$ cat src/rtl/ram_2r1w_sched_pkg.sv
// Shared constants and types for the 2R1W RAM request scheduler.
package ram_sched_pkg;

    localparam int DEF_NUM_REQ = 4;
    localparam int DEF_ADDR_W  = 6;
    localparam int DEF_DATA_W  = 8;

    // Read port a granted requester was served on; routes its response data.
    typedef enum logic {
        PORT1 = 1'b0,
        PORT2 = 1'b1
    } port_sel_e;

endpackage

$ cat src/rtl/ram_2r1w_sched_rr_pick.sv
// Round-robin find-first: returns the first set request at or after ptr_i, wrapping.
module rr_pick #(
    parameter int N     = 4,
    parameter int PTR_W = 2
) (
    input  logic [N-1:0]     req_i,
    input  logic [PTR_W-1:0] ptr_i,
    output logic             found_o,
    output logic [PTR_W-1:0] idx_o,
    output logic [N-1:0]     onehot_o
);

    logic [PTR_W:0]   sum;
    logic [PTR_W-1:0] pos;

    always_comb begin
        found_o  = 1'b0;
        idx_o    = '0;
        onehot_o = '0;
        sum      = '0;
        pos      = '0;
        for (int k = 0; k < N; k++) begin
            // ptr_i + k is below 2*N, so one conditional subtract is the modulo
            sum = {1'b0, ptr_i} + (PTR_W + 1)'(k);
            if (sum >= (PTR_W + 1)'(N)) begin
                sum = sum - (PTR_W + 1)'(N);
            end
            pos = sum[PTR_W-1:0];
            if (!found_o && req_i[pos]) begin
                found_o       = 1'b1;
                idx_o         = pos;
                onehot_o[pos] = 1'b1;
            end
        end
    end

endmodule

$ cat src/rtl/ram_2r1w_sched.sv
// Schedules NUM_REQ requesters onto a 2-read/1-write synchronous RAM with round-robin fairness.
// Define RAM_SCHED_BYPASS_EN to forward same-cycle write data to reads of the same address.
module ram_2r1w_sched
    import ram_sched_pkg::*;
#(
    parameter int NUM_REQ = DEF_NUM_REQ,
    parameter int ADDR_W  = DEF_ADDR_W,
    parameter int DATA_W  = DEF_DATA_W
) (
    input  logic                      clk,
    input  logic                      rst_n,
    input  logic [NUM_REQ-1:0]        req_valid,
    input  logic [NUM_REQ-1:0]        req_we,
    input  logic [NUM_REQ*ADDR_W-1:0] req_addr,
    input  logic [NUM_REQ*DATA_W-1:0] req_wdata,
    output logic [NUM_REQ-1:0]        gnt,
    output logic [NUM_REQ-1:0]        rsp_valid,
    output logic [NUM_REQ*DATA_W-1:0] rsp_data,
    output logic                      ram_en,
    output logic                      ram_wr_en,
    output logic [ADDR_W-1:0]         ram_wr_addr,
    output logic [ADDR_W-1:0]         ram_rd_addr1,
    output logic [ADDR_W-1:0]         ram_rd_addr2,
    output logic [DATA_W-1:0]         ram_wr_data,
    input  logic [DATA_W-1:0]         ram_rd_data1,
    input  logic [DATA_W-1:0]         ram_rd_data2
);

    localparam int PTR_W = $clog2(NUM_REQ);

    function automatic logic [PTR_W-1:0] ptr_inc(input logic [PTR_W-1:0] p);
        return (p == PTR_W'(NUM_REQ - 1)) ? '0 : p + 1'b1;
    endfunction

    logic                ram_en_q;
    logic [PTR_W-1:0]    wr_ptr_q, wr_ptr_d;
    logic [PTR_W-1:0]    rd_ptr_q, rd_ptr_d;
    logic [ADDR_W-1:0]   rd_addr1_q, rd_addr1_d;
    logic [ADDR_W-1:0]   rd_addr2_q, rd_addr2_d;
    logic [NUM_REQ-1:0]  rsp_valid_q, rsp_valid_d;
    port_sel_e           rsp_port_q [NUM_REQ];
    port_sel_e           rsp_port_d [NUM_REQ];

    logic [ADDR_W-1:0]   addr_a  [NUM_REQ];
    logic [DATA_W-1:0]   wdata_a [NUM_REQ];

    logic [NUM_REQ-1:0]  wr_cand, rd_cand, rd2_cand;
    logic                wr_found, rd1_found, rd2_found;
    logic [PTR_W-1:0]    wr_idx, rd1_idx, rd2_idx;
    logic [NUM_REQ-1:0]  wr_oh, rd1_oh, rd2_oh;
    logic [DATA_W-1:0]   port1_data, port2_data;

    for (genvar g = 0; g < NUM_REQ; g++) begin : g_unpack
        assign addr_a[g]  = req_addr[g*ADDR_W +: ADDR_W];
        assign wdata_a[g] = req_wdata[g*DATA_W +: DATA_W];
    end

    // ---- grant stage: arbitration is combinational and consumed this cycle
    assign wr_cand  = req_valid &  req_we & {NUM_REQ{ram_en_q}};
    assign rd_cand  = req_valid & ~req_we & {NUM_REQ{ram_en_q}};
    assign rd2_cand = rd_cand & ~rd1_oh;

    rr_pick #(.N(NUM_REQ), .PTR_W(PTR_W)) u_pick_wr (
        .req_i    (wr_cand),
        .ptr_i    (wr_ptr_q),
        .found_o  (wr_found),
        .idx_o    (wr_idx),
        .onehot_o (wr_oh)
    );

    rr_pick #(.N(NUM_REQ), .PTR_W(PTR_W)) u_pick_rd1 (
        .req_i    (rd_cand),
        .ptr_i    (rd_ptr_q),
        .found_o  (rd1_found),
        .idx_o    (rd1_idx),
        .onehot_o (rd1_oh)
    );

    // Same start point with the first winner masked yields the second hit in order.
    rr_pick #(.N(NUM_REQ), .PTR_W(PTR_W)) u_pick_rd2 (
        .req_i    (rd2_cand),
        .ptr_i    (rd_ptr_q),
        .found_o  (rd2_found),
        .idx_o    (rd2_idx),
        .onehot_o (rd2_oh)
    );

    assign gnt = wr_oh | rd1_oh | rd2_oh;

    always_comb begin
        ram_wr_en   = wr_found;
        ram_wr_addr = '0;
        ram_wr_data = '0;
        if (wr_found) begin
            ram_wr_addr = addr_a[wr_idx];
            ram_wr_data = wdata_a[wr_idx];
        end

        rd_addr1_d = rd1_found ? addr_a[rd1_idx] : rd_addr1_q;
        rd_addr2_d = rd2_found ? addr_a[rd2_idx] : rd_addr2_q;

        wr_ptr_d = wr_found ? ptr_inc(wr_idx) : wr_ptr_q;
        rd_ptr_d = rd_ptr_q;
        if (rd2_found) begin
            rd_ptr_d = ptr_inc(rd2_idx);
        end else if (rd1_found) begin
            rd_ptr_d = ptr_inc(rd1_idx);
        end

        rsp_valid_d = rd1_oh | rd2_oh;
        for (int i = 0; i < NUM_REQ; i++) begin
            rsp_port_d[i] = rd2_oh[i] ? PORT2 : PORT1;
        end
    end

    assign ram_en       = ram_en_q;
    assign ram_rd_addr1 = rd_addr1_d;
    assign ram_rd_addr2 = rd_addr2_d;

    always_ff @(posedge clk or negedge rst_n) begin
        if (!rst_n) begin
            ram_en_q    <= 1'b0;
            wr_ptr_q    <= '0;
            rd_ptr_q    <= '0;
            rd_addr1_q  <= '0;
            rd_addr2_q  <= '0;
            rsp_valid_q <= '0;
            for (int i = 0; i < NUM_REQ; i++) begin
                rsp_port_q[i] <= PORT1;
            end
        end else begin
            ram_en_q    <= 1'b1;
            wr_ptr_q    <= wr_ptr_d;
            rd_ptr_q    <= rd_ptr_d;
            rd_addr1_q  <= rd_addr1_d;
            rd_addr2_q  <= rd_addr2_d;
            rsp_valid_q <= rsp_valid_d;
            for (int i = 0; i < NUM_REQ; i++) begin
                rsp_port_q[i] <= rsp_port_d[i];
            end
        end
    end

    // ---- response stage: RAM data arrives one cycle after the grant
`ifdef RAM_SCHED_BYPASS_EN
    logic              byp1_q, byp1_d;
    logic              byp2_q, byp2_d;
    logic [DATA_W-1:0] byp_data_q;

    assign byp1_d = wr_found && rd1_found && (ram_wr_addr == rd_addr1_d);
    assign byp2_d = wr_found && rd2_found && (ram_wr_addr == rd_addr2_d);

    always_ff @(posedge clk or negedge rst_n) begin
        if (!rst_n) begin
            byp1_q     <= 1'b0;
            byp2_q     <= 1'b0;
            byp_data_q <= '0;
        end else begin
            byp1_q     <= byp1_d;
            byp2_q     <= byp2_d;
            byp_data_q <= ram_wr_data;
        end
    end

    assign port1_data = byp1_q ? byp_data_q : ram_rd_data1;
    assign port2_data = byp2_q ? byp_data_q : ram_rd_data2;
`else
    assign port1_data = ram_rd_data1;
    assign port2_data = ram_rd_data2;
`endif

    assign rsp_valid = rsp_valid_q;

    always_comb begin
        rsp_data = '0;
        for (int i = 0; i < NUM_REQ; i++) begin
            rsp_data[i*DATA_W +: DATA_W] = (rsp_port_q[i] == PORT2) ? port2_data : port1_data;
        end
    end

endmodule

$ cat config.mk
export PLATFORM = asap7
export DESIGN_NAME = ram_2r1w_sched
export DESIGN_NICKNAME = d
export VERILOG_FILES = /design/src/rtl/ram_2r1w_sched_pkg.sv /design/src/rtl/ram_2r1w_sched_rr_pick.sv /design/src/rtl/ram_2r1w_sched.sv
export SDC_FILE = /design/constraint.sdc
export NUM_CORES = 1
export LEC_CHECK = 0
export BUFFER_PORTS_ARGS = -buffer_cell BUFx4_ASAP7_75t_R
export CAP_MARGIN = 20
export CORE_ASPECT_RATIO = 0.8
export CORE_MARGIN = 1
export CORE_UTILIZATION = 52
export CORNER = WC
export CTS_CLUSTER_DIAMETER = 15
export DETAILED_ROUTE_END_ITERATION = 16
export GPL_ROUTABILITY_DRIVEN = 0
export PLACE_DENSITY = 0.86
export SLEW_MARGIN = 20
export SYNTH_ARGS = -nofsm -noshare
export SYNTH_HDL_FRONTEND = slang
export SYNTH_SLANG_ARGS = --single-unit
export TNS_END_PERCENT = 100
$ cat constraint.sdc
# times in ps, capacitances in fF
create_clock -name clk -period 670 [get_ports clk]
set_input_delay 33.5 -clock clk [delete_from_list [all_inputs] [get_ports clk]]
set_output_delay 33.5 -clock clk [all_outputs]
set_load 1 [all_outputs]
**Yosys cells after proc, flatten, opt, wreduce, memory -nomap -nowiden**

Cells that the tools add are included.

- Add/sub/neg operators: 17
- Order comparisons: 27
- Equal/unequal tests: 3
- Multiplexer cells: 113
- Bitwise operators: 22
- Reductions and logical operators: 27

Operators with widths:

| operator | number |
|---|---|
| $mux W8 | 7 |
| $mux W6 | 9 |
| $mux W2 | 25 |
| $mux W4 | 12 |
| $or A4 B4 Y4 | 12 |
| $bmux W6 S2 | 3 |
| $mux W1 | 36 |
| $ge A3 B3 Y1 const B | 9 |
| $bmux W1 S2 | 12 |
| $lt A2 B3 Y1 const B | 8 |
| $and A4 B4 Y4 | 5 |
| $logic_and A1 B1 Y1 | 17 |
| $bmux W8 S2 | 1 |
| $demux W1 S2 | 8 |
| $ge A2 B1 Y1 const B | 8 |
| $sub A2 B1 Y2 const B | 8 |
| $add A2 B2 Y3 const B | 4 |
| $logic_not A1 Y1 | 9 |
| $not A2 Y3 | 3 |
| $not A4 Y4 | 2 |
| $add A2 B1 Y2 const B | 3 |
| $add A2 B1 Y3 const B | 2 |
| $eq A2 B2 Y1 const B | 3 |
| $ge A2 B3 Y1 const B | 2 |
| $reduce_bool A2 Y1 | 1 |

- Flip-flop bits (word level): 25
- Output and inout bits: 68

**Depth between registers and ports, before layout**

Gate-level depths: netlist of run 1.

- Word-level depth: 34
- Gate-level depth with buffers: 12
- Depth with buffers taken out: 9

**By module**

A second synthesis of run 1 with hierarchy kept.

- Cell total of the unflattened synthesis: 438
- Area, all modules: 50.170 µm²

By module, submodules not included:

| module | times used | cells each | area an instance (µm²) | seq. area each (µm²) |
|---|---|---|---|---|
| ram_2r1w_sched | 1 | 336 | 38.754 | 9.477 |
| rr_pick (u_pick_rd1 ...) | 2 | 33 | 3.732 | 0.000 |
| rr_pick (u_pick_wr) | 1 | 36 | 3.951 | 0.000 |

**Least setup slack after synthesis of run 1**

Ideal clock, no wire load.

- Path kind: reg-to-reg
- From: register ram_en_q (netlist: ram_en)
- To: register rd_addr2_q[2]
- Setup time: 43.2 ps
- Arrival time: 565.2 ps
- Data required time: 626.8 ps
- Setup slack: 61.5 ps
- Cell stages (with the launch flop): 12
- Cells stage by stage: DFFASRHQNx1 -> BUFx3 -> OR3x1 -> BUFx3 -> AND2x2 -> OR5x1 -> AO221x1 -> AO21x2 -> NAND3x2 -> BUFx4f -> AOI211x1 -> AOI221x1

- Cells in the longest elaborated chain, start to end: 32
- Elaborated cells on any way between the ends: 54
- Those cells by class: mux (35); bitwise (7); reduce/logical (12)

Ends and longest elaborated chain:

| item | line | text |
|---|---|---|
| start: declaration | ram_2r1w_sched.sv:35 | `logic ram_en_q;` |
| start signal: assignment | ram_2r1w_sched.sv:122 | `ram_en_q <= 1'b0;` |
| start signal: assignment | ram_2r1w_sched.sv:132 | `ram_en_q <= 1'b1;` |
| $and A4 B4 Y4 * | ram_2r1w_sched.sv:60 | `assign rd_cand = req_valid & ~req_we & {NUM_REQ{ram_en_q}};` |
| $bmux W1 S2 | ram_2r1w_sched_rr_pick.sv:29 | `if (!found_o && req_i[pos]) begin` |
| $mux W1 (implied by the code) | ram_2r1w_sched_rr_pick.sv:29 |  |
| $mux W1 | ram_2r1w_sched_rr_pick.sv:29 |  |
| $logic_not A1 Y1 | ram_2r1w_sched_rr_pick.sv:29 |  |
| $logic_and A1 B1 Y1 | ram_2r1w_sched_rr_pick.sv:29 |  |
| $mux W1 | ram_2r1w_sched_rr_pick.sv:29 |  |
| $logic_not A1 Y1 | ram_2r1w_sched_rr_pick.sv:29 |  |
| [... 16 more ...] | - |  |
| $logic_not A1 Y1 | ram_2r1w_sched_rr_pick.sv:29 |  |
| $logic_and A1 B1 Y1 | ram_2r1w_sched_rr_pick.sv:29 |  |
| $mux W2 | ram_2r1w_sched_rr_pick.sv:29 |  |
| $not A2 Y3 (implied by the code) | ram_2r1w_sched.sv:100 | `rd_addr2_d = rd2_found ? addr_a[rd2_idx] : rd_addr2_q;` |
| $bmux W6 S2 | ram_2r1w_sched.sv:100 |  |
| $mux W6 (implied by the code) (2 in a row) | ram_2r1w_sched.sv:100 |  |
| $mux W6 * | ram_2r1w_sched.sv:100 |  |
| named net ram_rd_addr2[2] | ram_2r1w_sched.sv:23 | `output logic [ADDR_W-1:0] ram_rd_addr2,` |
| end signal: assignment | ram_2r1w_sched.sv:136 | `rd_addr2_q <= rd_addr2_d;` |
| end: declaration | ram_2r1w_sched.sv:39 | `logic [ADDR_W-1:0] rd_addr2_q, rd_addr2_d;` |

Mark *: on every way through the listed nets, which the timed path passes. The rest lies on a longest branch. The select of a mux whose other input is x is not followed.
A chain may end at the register's enable or synchronous reset.

**Final worst setup path of run 1**

- From: register ram_en_q (netlist: ram_en)
- To: output port ram_rd_addr2[1]

- Cells in the longest elaborated chain, start to end: 32
- Elaborated cells on any way between the ends: 54
- Those cells by class: mux (35); bitwise (7); reduce/logical (12)

Ends and longest elaborated chain:

| item | line |
|---|---|
| $and A4 B4 Y4 * | ram_2r1w_sched.sv:60 |
| $bmux W1 S2 | ram_2r1w_sched_rr_pick.sv:29 |
| $mux W1 (implied by the code) | ram_2r1w_sched_rr_pick.sv:29 |
| $mux W1 | ram_2r1w_sched_rr_pick.sv:29 |
| $logic_not A1 Y1 | ram_2r1w_sched_rr_pick.sv:29 |
| $logic_and A1 B1 Y1 | ram_2r1w_sched_rr_pick.sv:29 |
| $mux W1 | ram_2r1w_sched_rr_pick.sv:29 |
| $logic_not A1 Y1 | ram_2r1w_sched_rr_pick.sv:29 |
| [... 15 more ...] | - |
| $mux W1 | ram_2r1w_sched_rr_pick.sv:29 |
| $logic_not A1 Y1 | ram_2r1w_sched_rr_pick.sv:29 |
| $logic_and A1 B1 Y1 | ram_2r1w_sched_rr_pick.sv:29 |
| $mux W2 | ram_2r1w_sched_rr_pick.sv:29 |
| $not A2 Y3 (implied by the code) | ram_2r1w_sched.sv:100 |
| $bmux W6 S2 | ram_2r1w_sched.sv:100 |
| $mux W6 (implied by the code) (2 in a row) | ram_2r1w_sched.sv:100 |
| $mux W6 * | ram_2r1w_sched.sv:100 |
| end: declaration | ram_2r1w_sched.sv:23 |

Mark *: on every way between the ends. The rest lies on a longest branch, timed or not. The select of a mux whose other input is x is not followed.

==> results_dict.tcl, run 1 <==
set metrics [dict create \
    crit_type "reg -> out" \
    power_density_nw_per_um2 5830 \
    netlist_area_um2 51.6 \
    crit_chain "BUFx3, OR3x2, AND2x4, OR5x1, AO221x1, AO21x2, NAND3x2, BUFx3, AOI21x1, AOI221x1, BUFx4f" \
    critPathTopFamily "simple AND/OR/NAND/NOR gates" \
    grt_pass1_wl_um 2480 \
    drive_above_1_share 0.567 \
    netlist_top_cells_count "79 x AO21x1, 78 x AND2x2, 39 x BUFx2" \
    n_fill_cell 435 \
    hold_viol 0 \
    dp_hpwl_um 1210 \
    numCtsBuffers 3 \
    yosysTopAreaCell "DFFASRHQNx1" \
    clockBufferDepth 2 \
    antenna_cells 0 \
    final_cells 746 \
    worst_path_most_repeated_cell "BUFx3" \
    status "finished, violations left" \
    worst_pin_slew_ps 189 \
    cts_tree "built" \
    synth.distinct_cells 37 \
    track_usage 0.131 \
    min_path_type "in -> reg" \
    synth_top_cell_area_share 0.184 \
    netlist_instances 473 \
    regArea_um2 9.48 \
    crit_fanout 7 \
    endpoint_kind "output port" \
    grt-ovfl-total 0 \
    route.m4.wl_um 252 \
    drc 0 \
    clock_latency_ps 81 \
    io_buffers 149 \
    vias 5754 \
    postRouteAntennaNets 0 \
    seq_area_frac_synth 0.184 \
    holdWs_ps 12.4 \
    ir_drop_uv 4470 \
    timing.final.crit_share 1.11 \
    grt_pass1_vias 5080 \
    rrSetupSlack_ps -11 \
    skew_ps 5.10 \
    hold_path_depth 3 \
    syn_to_final_growth_pct 47.3 \
    drv_slew 0 \
    m2Wirelength_um 535 \
    setup_slack_ps -73.3 \
    cap_violations 0 \
    initial_utilization 0.539 \
    yosysMostFrequentCell "AO21x1" \
    die_area_um2 143 \
    h-tree-depth 1 \
    row_count 32 \
    ys_ff_latch 25 \
    crit_path_top_delay_cell "DFFASRHQNx1" \
    yosysWarningCount 1 \
    design_area_um2 75.9 \
    crit_cells 11 \
    wl_m3_um 831 \
    place_area_um2 67.9 \
    max_slew_margin 0.410 \
    die-width_um 13.1 \
    final.setup.tns_ps -1288 \
    critPathArrivalTime_ps 710 \
    multi_input_area_um2 38.5 \
    p_leak_uw 0.965 \
    cts.sinks 25 \
    dieHeight_um 10.9 \
    wl_per_cell_um 2.31 \
    violations "setup timing" \
    async_reset_ff_frac 1.00 \
    synthTopCellsByArea "DFFASRHQNx1 18%, AO21x1 13%, AND2x2 13%, OA211x2 7.2%, BUFx2 5.5%" \
    r2r_cells 12 \
    place_ws_ps -41.1 \
    root_buffer "BUFx4" \
    first_pass_iters 4 \
    grt_start_max_net_pins 31 \
    drt-initial-drc-count 153 \
    rsz0062_at_grt "yes" \
    dp_cells 688 \
    max_freq_mhz 1350 \
    drt-total-wl_um 1730 \
    path_clk_slew_ps 43 \
    synth.avg_cell_area_um2 0.109 \
    io_pins 150 \
    core-area_um2 95.6 \
    vias_per_cell 7.71 \
    nNetsFinal 765 \
    min_period_ps 743 \
    worst-path-buf-inv 3 \
    synth_ff_type "DFFASRHQNx1" \
    max_stage_delay_ps 115 \
    finalSetupViolations 32 \
    start_kind "register" \
    required_ps 637 \
]
## registers in the layout, summed over array words and instances (netlist names)
register / count
wr_ptr_q: 2
rd_addr2_q: 6
rsp_valid: 4
rsp_port_q: 4
rd_addr1_q: 6
ram_en: 1
rd_ptr_q: 2
## kinds of logic after synthesis
| group | synth area share |
|---|---|
| AND/OR/NAND/NOR | 0.338 |
| buffers and inverters | 0.101 |
| AO/OA/AOI/OAI | 0.376 |
| other | 0.000848 |
| flip-flops | 0.184 |
## metal layers
metal,track usage,vias up,share of wire
M1,-,2059,-
M2,0.297,2929,0.31
M3,0.253,625,0.48
M4,0.0395,141,0.15
M5,0.0467,0,0.062
M6,0,0,0
M7,0,-,0
## worst reg2reg max path, stage by stage (launching register included)
cell	delay, ps
DFFASRHQNx1	115
BUFx3	43
OR3x2	64
AND2x4	39
OR5x1	76
AO221x1	48
AO21x2	59
NAND3x2	54
BUFx3	44
AOI21x1	15
AOI221x1	35
BUFx2	39
BUFx2	25
## worst paths after layout
check                                  endpoint          start
worst max-delay path            ram_rd_addr2[1]         ram_en
worst min-delay path              rd_addr2_q[5]    req_addr[5]
worst max register to register    rd_addr2_q[1]         ram_en
worst min register to register    rd_addr1_q[3]  rd_addr1_q[3]
max in group asynchronous         rd_addr2_q[2]          rst_n
min in group asynchronous         rsp_port_q[1]          rst_n
## stage by stage
stage / util / total power [µW]
finish: 0.794 / 443
global route: 0.794 / 454
CTS: 0.762 / 412
detailed placement: 0.710 / 357
global placement: 0.710 / 353
floorplan: - / 270
## final cells by class
class                           instances  area share
Multi-Input combinational cell        366       0.507
Sequential cell                        25       0.125
Clock buffer                            4     0.00672
Inverter                               36      0.0219
Tie cell                               26      0.0150
Timing Repair Buffer                  225       0.300
Tap cell                               64      0.0246
## cells in the final DEF (no fill, tap or decap), types with 4 or more instances in the layout
cell type / Yosys / layout
NAND2x1: 27 / 26
NOR2x1: 8 / 8
AOI21x1: 13 / 13
AO32x1: 4 / 4
OR2x2: 20 / 20
OR4x1: 6 / 6
AND2x4: 0 / 15
AO21x2: 1 / 5
AND3x1: 12 / 7
AOI221x1: 6 / 6
AND4x1: 12 / 12
OA211x2: 32 / 32
AO221x1: 5 / 5
AND2x2: 78 / 63
BUFx4f: 1 / 15
OAI21x1: 15 / 15
TIEHIx1: 1 / 26
BUFx3: 4 / 22
AO21x1: 79 / 75
OR3x1: 18 / 17
DFFASRHQNx1: 25 / 25
BUFx6f: 2 / 25
BUFx2: 39 / 41
INVx1: 34 / 33
OA21x2: 8 / 8
AOI211x1: 8 / 8
BUFx4: 0 / 123
## power breakdown
part | internal, µW | switching, µW | total [µW]
logic | 197 | 154 | 352
clock network | 11.3 | 11.6 | 22.9
registers | 54.7 | 12.5 | 67.3
total | 263 | 179 | 443
## repair_timing
| item | CTS | global route |
|---|---|---|
| hold buffers | 2 | 0 |
| gates cloned | 6 | 0 |
| setup buffers | 28 | 19 |
| setup endpoints to repair | 35 | 31 |
| endpoints found under the hold margin | 25 | 0 |
| resized for setup | 67 | 55 |
| pin swaps | 19 | 32 |
Power figures use the tool's default switching activity.
==> inputs of run 2 (changes only) <==
- ABC_AREA: unset -> 1
- CORE_UTILIZATION: 52 -> 54
- PLACE_DENSITY: 0.86 -> 0.87
==> run 2 against run 1 <==
The flow still finishes with violations (setup timing). Setup slack worse by 160 ps. Design area grew 23%. Critical path depth grew 8. Synthesized area increased by 17%. Count of clock-buffer cells in the layout did not move. Flip-flop and latch count unchanged. Via count up 21%. Global-route usage rose by 2.1 points. Core utilization grew 6.8 points. Highest routed layer is now M6.
==> results_dict.tcl, run 2 <==
set metrics [dict create \
    row_count 34 \
    max_freq_mhz 1100 \
    place_ws_ps -111 \
    rsz0062_at_grt "yes" \
    drv_slew 0 \
    io_buffers 149 \
    netlist_top_cells_count "71 x NOR2x1, 61 x INVx1, 59 x OAI21x1" \
    violations "setup timing" \
    drt-total-wl_um 2270 \
    max_slew_margin 0.320 \
    yosysWarningCount 1 \
    async_reset_ff_frac 1.00 \
    synth_ff_type "DFFASRHQNx1" \
    final_cells 937 \
    ys_ff_latch 25 \
    postRouteAntennaNets 0 \
    skew_ps 3.89 \
    syn_to_final_growth_pct 54.5 \
    clockBufferDepth 2 \
    critPathArrivalTime_ps 873 \
    start_kind "register" \
    min_period_ps 907 \
    cts_tree "built" \
    vias_per_cell 7.46 \
    dp_hpwl_um 1480 \
    dieHeight_um 11.5 \
    die_area_um2 158 \
    place_area_um2 85.6 \
    vias 6987 \
    wl_per_cell_um 2.42 \
    netlist_area_um2 60.3 \
    core-area_um2 108 \
    path_clk_slew_ps 43 \
    drc 0 \
    n_fill_cell 353 \
    track_usage 0.152 \
    yosysMostFrequentCell "NOR2x1" \
    grt_pass1_wl_um 3150 \
    seq_area_frac_synth 0.157 \
    first_pass_iters 4 \
    initial_utilization 0.558 \
    layout_common_cells "122 x BUFx4, 103 x BUFx2, 67 x NOR2x1, 59 x OAI21x1, 56 x INVx1" \
    die-width_um 13.8 \
    drt-initial-drc-count 93 \
    grt_pass1_vias 6267 \
    status "finished, violations left" \
    dp_cells 879 \
    antenna_cells 0 \
    root_buffer "BUFx4" \
    nNetsFinal 952 \
    top_regs "rd_addr1_q x6, rd_addr2_q x6" \
    endpoint_kind "output port" \
    yosysTopAreaCell "DFFASRHQNx1" \
    grt_start_max_net_pins 26 \
    cts.sinks 25 \
    numCtsBuffers 3 \
    multi_input_area_um2 45.3 \
    crit_type "reg -> out" \
    required_ps 637 \
    worst_pin_slew_ps 218 \
    crit_fanout 5 \
    design_area_um2 93.2 \
    synth.distinct_cells 35 \
    setup_slack_ps -237 \
    grt-ovfl-total 0 \
    timing.final.crit_share 1.35 \
    drive_above_1_share 0.512 \
    post-route-util 0.862 \
    synth_top_cell_area_share 0.157 \
    min_path_type "in -> async" \
    synth.avg_cell_area_um2 0.110 \
    h-tree-depth 1 \
    netlist_instances 550 \
    final_common_cell "BUFx4" \
    io_pins 150 \
    cap_violations 0 \
    finalSetupViolations 49 \
    synthTopCellsByArea "DFFASRHQNx1 16%, OAI21x1 11%, NOR2x1 10%, AOI21x1 9.3%, OA21x2 8.6%" \
    hold_viol 0 \
    regArea_um2 9.48 \
    clock_latency_ps 79 \
]
## run 2: through the flow
step                hold WS [ps]  TNS [ps]
floorplan                   5.25     -2608
global route                33.3     -8214
CTS                         28.4     -5314
detailed placement          57.3     -2931
finish                      26.9     -7391
global placement            56.2     -2409
## run 2: layout make-up
| class | instances | area share |
|---|---|---|
| Clock buffer | 4 | 0.00548 |
| Sequential cell | 25 | 0.102 |
| Multi-Input combinational cell | 422 | 0.486 |
| Tie cell | 26 | 0.0122 |
| Inverter | 70 | 0.0377 |
| Timing Repair Buffer | 322 | 0.335 |
| Tap cell | 68 | 0.0213 |
## run 2: cell families after synthesis
kind of cell    synth area share
compound gates             0.434
flops                      0.157
other cells             0.000726
xor+xnor                 0.00532
buf+inv                    0.104
simple gates               0.298
## run 2: worst paths after layout
kind,from,end,slack (ps),cells past startpoint
setup / recovery,ram_en,gnt[1],-237,19
hold / removal,rst_n,wr_ptr_q[1],27,3
setup reg to reg,ram_en,rd_addr2_q[2],-167,22
hold reg to reg,rd_addr1_q[5],rd_addr1_q[5],102,2
max in group asynchronous,rst_n,rd_ptr_q[1],594,3
min in group clk,req_addr[12],rd_addr2_q[0],31,5
## run 2: per-layer routing
layer  up-vias  wire, µm  track usage
M1        2475         -            -
M2        3576       651        0.327
M3         805      1130        0.323
M4         129       368       0.0513
M5           2       113       0.0314
M6           0         1            0
M7           -         0            0
## run 2: timing repair
action,CTS,global route
pin swaps,61,43
gates resized for setup,103,19
gates cloned,2,0
setup endpoints to repair,46,48
hold buffers,2,0
setup buffers,31,28
hold endpoints to repair,25,0
## run 2: worst max-delay path, cell delays in order (launching register included)
cell and delay (ps):
DFFASRHQNx1 126, INVx5 37, NAND2x2 28, OAI21x1 34, NAND2x1 25, NAND2x1 40, OAI21x1 43, NOR3x1 45
BUFx2 43, BUFx2 30, NOR3x1 24, OAI21x1 31, NAND2x1 34, NAND3x1 42, AOI21x1 30, BUFx3 36
AOI22x1 34, OAI21x1 34, AO21x1 43, BUFx4f 29
Power of run 2 is left out: the tool's default activity adds up to more than one toggle a clock period on the data nets, which glitch-free logic cannot reach.
==> inputs of run 3 (changes only) <==
- GPL_TIMING_DRIVEN: unset -> 0
==> run 3 against run 2 <==
The flow still finishes with violations (setup timing). Critical endpoint is now ram_rd_addr2[0]. First-iteration DRC count up 33%. Register-to-register slack worse by 54 ps. Via count down 7.4%. Setup slack worse by 6.5 ps. Wire length down 16%. Global-route usage down 2.3 points. Design area down 5.8%. Hold slack better by 0.37 ps. Critical path depth up 3. Non-clock buffer count down 55. Largest cell class unchanged.
==> results_dict.tcl, run 3 (same netlist as run 2, synthesis figures left out) <==
set metrics [dict create \
    top_regs "rd_addr1_q x6, rd_addr2_q x6" \
    cap_violations 0 \
    numCtsBuffers 3 \
    final_common_cell "BUFx4" \
    drt-initial-drc-count 124 \
    drive_above_1_share 0.482 \
    timing.rr.end "rd_addr2_q[3]" \
    crit_type "reg -> out" \
    drv_slew 0 \
    rsz0062_at_grt "yes" \
    max_freq_mhz 1090 \
    wl_per_cell_um 2.16 \
    vias_per_cell 7.34 \
    finalSetupViolations 46 \
    core-area_um2 108 \
    drt-total-wl_um 1900 \
    endpoint_kind "output port" \
    initial_utilization 0.558 \
    postRouteAntennaNets 0 \
    clockBufferDepth 2 \
    n_fill_cell 452 \
    path_clk_slew_ps 43 \
    nNetsFinal 897 \
    min_period_ps 913 \
    die_area_um2 158 \
    start_kind "register" \
    required_ps 637 \
    rrSetupSlack_ps -221 \
    io_pins 150 \
    drc 0 \
    timing.final.crit_share 1.36 \
    antenna_cells 0 \
    dp_hpwl_um 1350 \
    violations "setup timing" \
    die-width_um 13.8 \
    dieHeight_um 11.5 \
    grt_pass1_vias 5715 \
    cts.sinks 25 \
    track_usage 0.128 \
    first_pass_iters 4 \
    crit_fanout 6 \
    root_buffer "BUFx4" \
    skew_ps 5.25 \
    layout_common_cells "140 x BUFx4, 70 x NOR2x1, 69 x BUFx2, 59 x OAI21x1, 54 x INVx1" \
    min_path_type "in -> async" \
    grt-ovfl-total 0 \
    worst_pin_slew_ps 171 \
    setup_slack_ps -243 \
    clock_latency_ps 80 \
    grt_start_max_net_pins 26 \
    syn_to_final_growth_pct 45.5 \
    h-tree-depth 1 \
    critPathArrivalTime_ps 880 \
    design_area_um2 87.7 \
    r2r_cells 22 \
    vias 6470 \
    place_area_um2 78.5 \
    row_count 34 \
    hold_viol 0 \
    max_slew_margin 0.465 \
    status "finished, violations left" \
    worstReg2RegStart "rd_ptr_q[1]" \
    cts_tree "built" \
    critPathLaunch "rd_ptr_q[0]" \
    io_buffers 147 \
    grt_pass1_wl_um 2720 \
]
[run 3: cell count changes in the layout (fill, tap and decap cells not counted), sizes merged]
cell  before  now
BUF      326  270
INV       70   71
[run 3: critical path: stages, from the launching register on]
cell and delay, ps:
DFFASRHQNx1 101, BUFx6f 41, INVx5 14, NAND2x2 17, NAND2x2 43, INVx6 26, AOI21x1 37, NOR2x2 41
BUFx3 39, NOR2x1 20, AOI21x1 25, NAND3x1 37, AOI21x1 23, NOR2x1 35, BUFx6f 40, AOI21x1 27
AOI21x1 43, BUFx3 48, OAI21x1 20, AOI21x1 22, NOR2x1 26, AOI21x1 32, BUFx4f 35
[run 3: final cells by class]
type	instances	area, µm²	share of cell area
plain buffers	31	3.03	0.0346
clock buffers	3	0.306	0.00349
clock inverters	1	0.0875	0.000997
inverters	70	3.60	0.0411
multi-input cells	422	45.3	0.516
flip-flops and latches	25	9.48	0.108
well taps	68	1.98	0.0226
tie cells	26	1.14	0.0130
repair buffers	236	22.8	0.260
[run 3: metrics by stage]
step	setup slack, ps	util	std cells	hold WS, ps	setup TNS, ps
after floorplan	-142	-	575	5.25	-2608
after global placement	-261	0.726	790	55.8	-6132
after detailed placement	-276	0.726	790	56.7	-6594
after CTS	-214	0.778	845	27.5	-5219
after global routing	-260	0.812	882	28.5	-7452
final	-243	0.812	882	27.3	-6638
[run 3: worst max-delay path by stage]
stage               cells past startpoint         endpoint  slack [ps]
finish                                 22  ram_rd_addr2[0]        -243
global route                           21  ram_rd_addr2[0]        -260
CTS                                    22  ram_rd_addr2[2]        -214
detailed placement                     19  ram_rd_addr2[2]        -276
global placement                       19           gnt[3]        -261
floorplan                              18           gnt[3]        -142
[run 3: layer usage]
layer  up-vias  part of all wire  global-route usage  routed length [µm]
M1        2365                 -                   -                   -
M2        3356              0.32               0.292                 615
M3         655              0.49               0.259                 935
M4          94              0.15              0.0408                 280
M5           0             0.038              0.0306                  72
M6           0                 0                   0                   0
M7           -                 0                   0                   0
[run 3: timing repair]
action,CTS,global route
hold buffers,2,0
setup endpoints to repair,51,45
cloned,0,2
hold endpoints to repair,25,0
pin swaps,34,41
gates resized for setup,49,41
setup buffers,49,41
Power of run 3 is left out for the same reason.
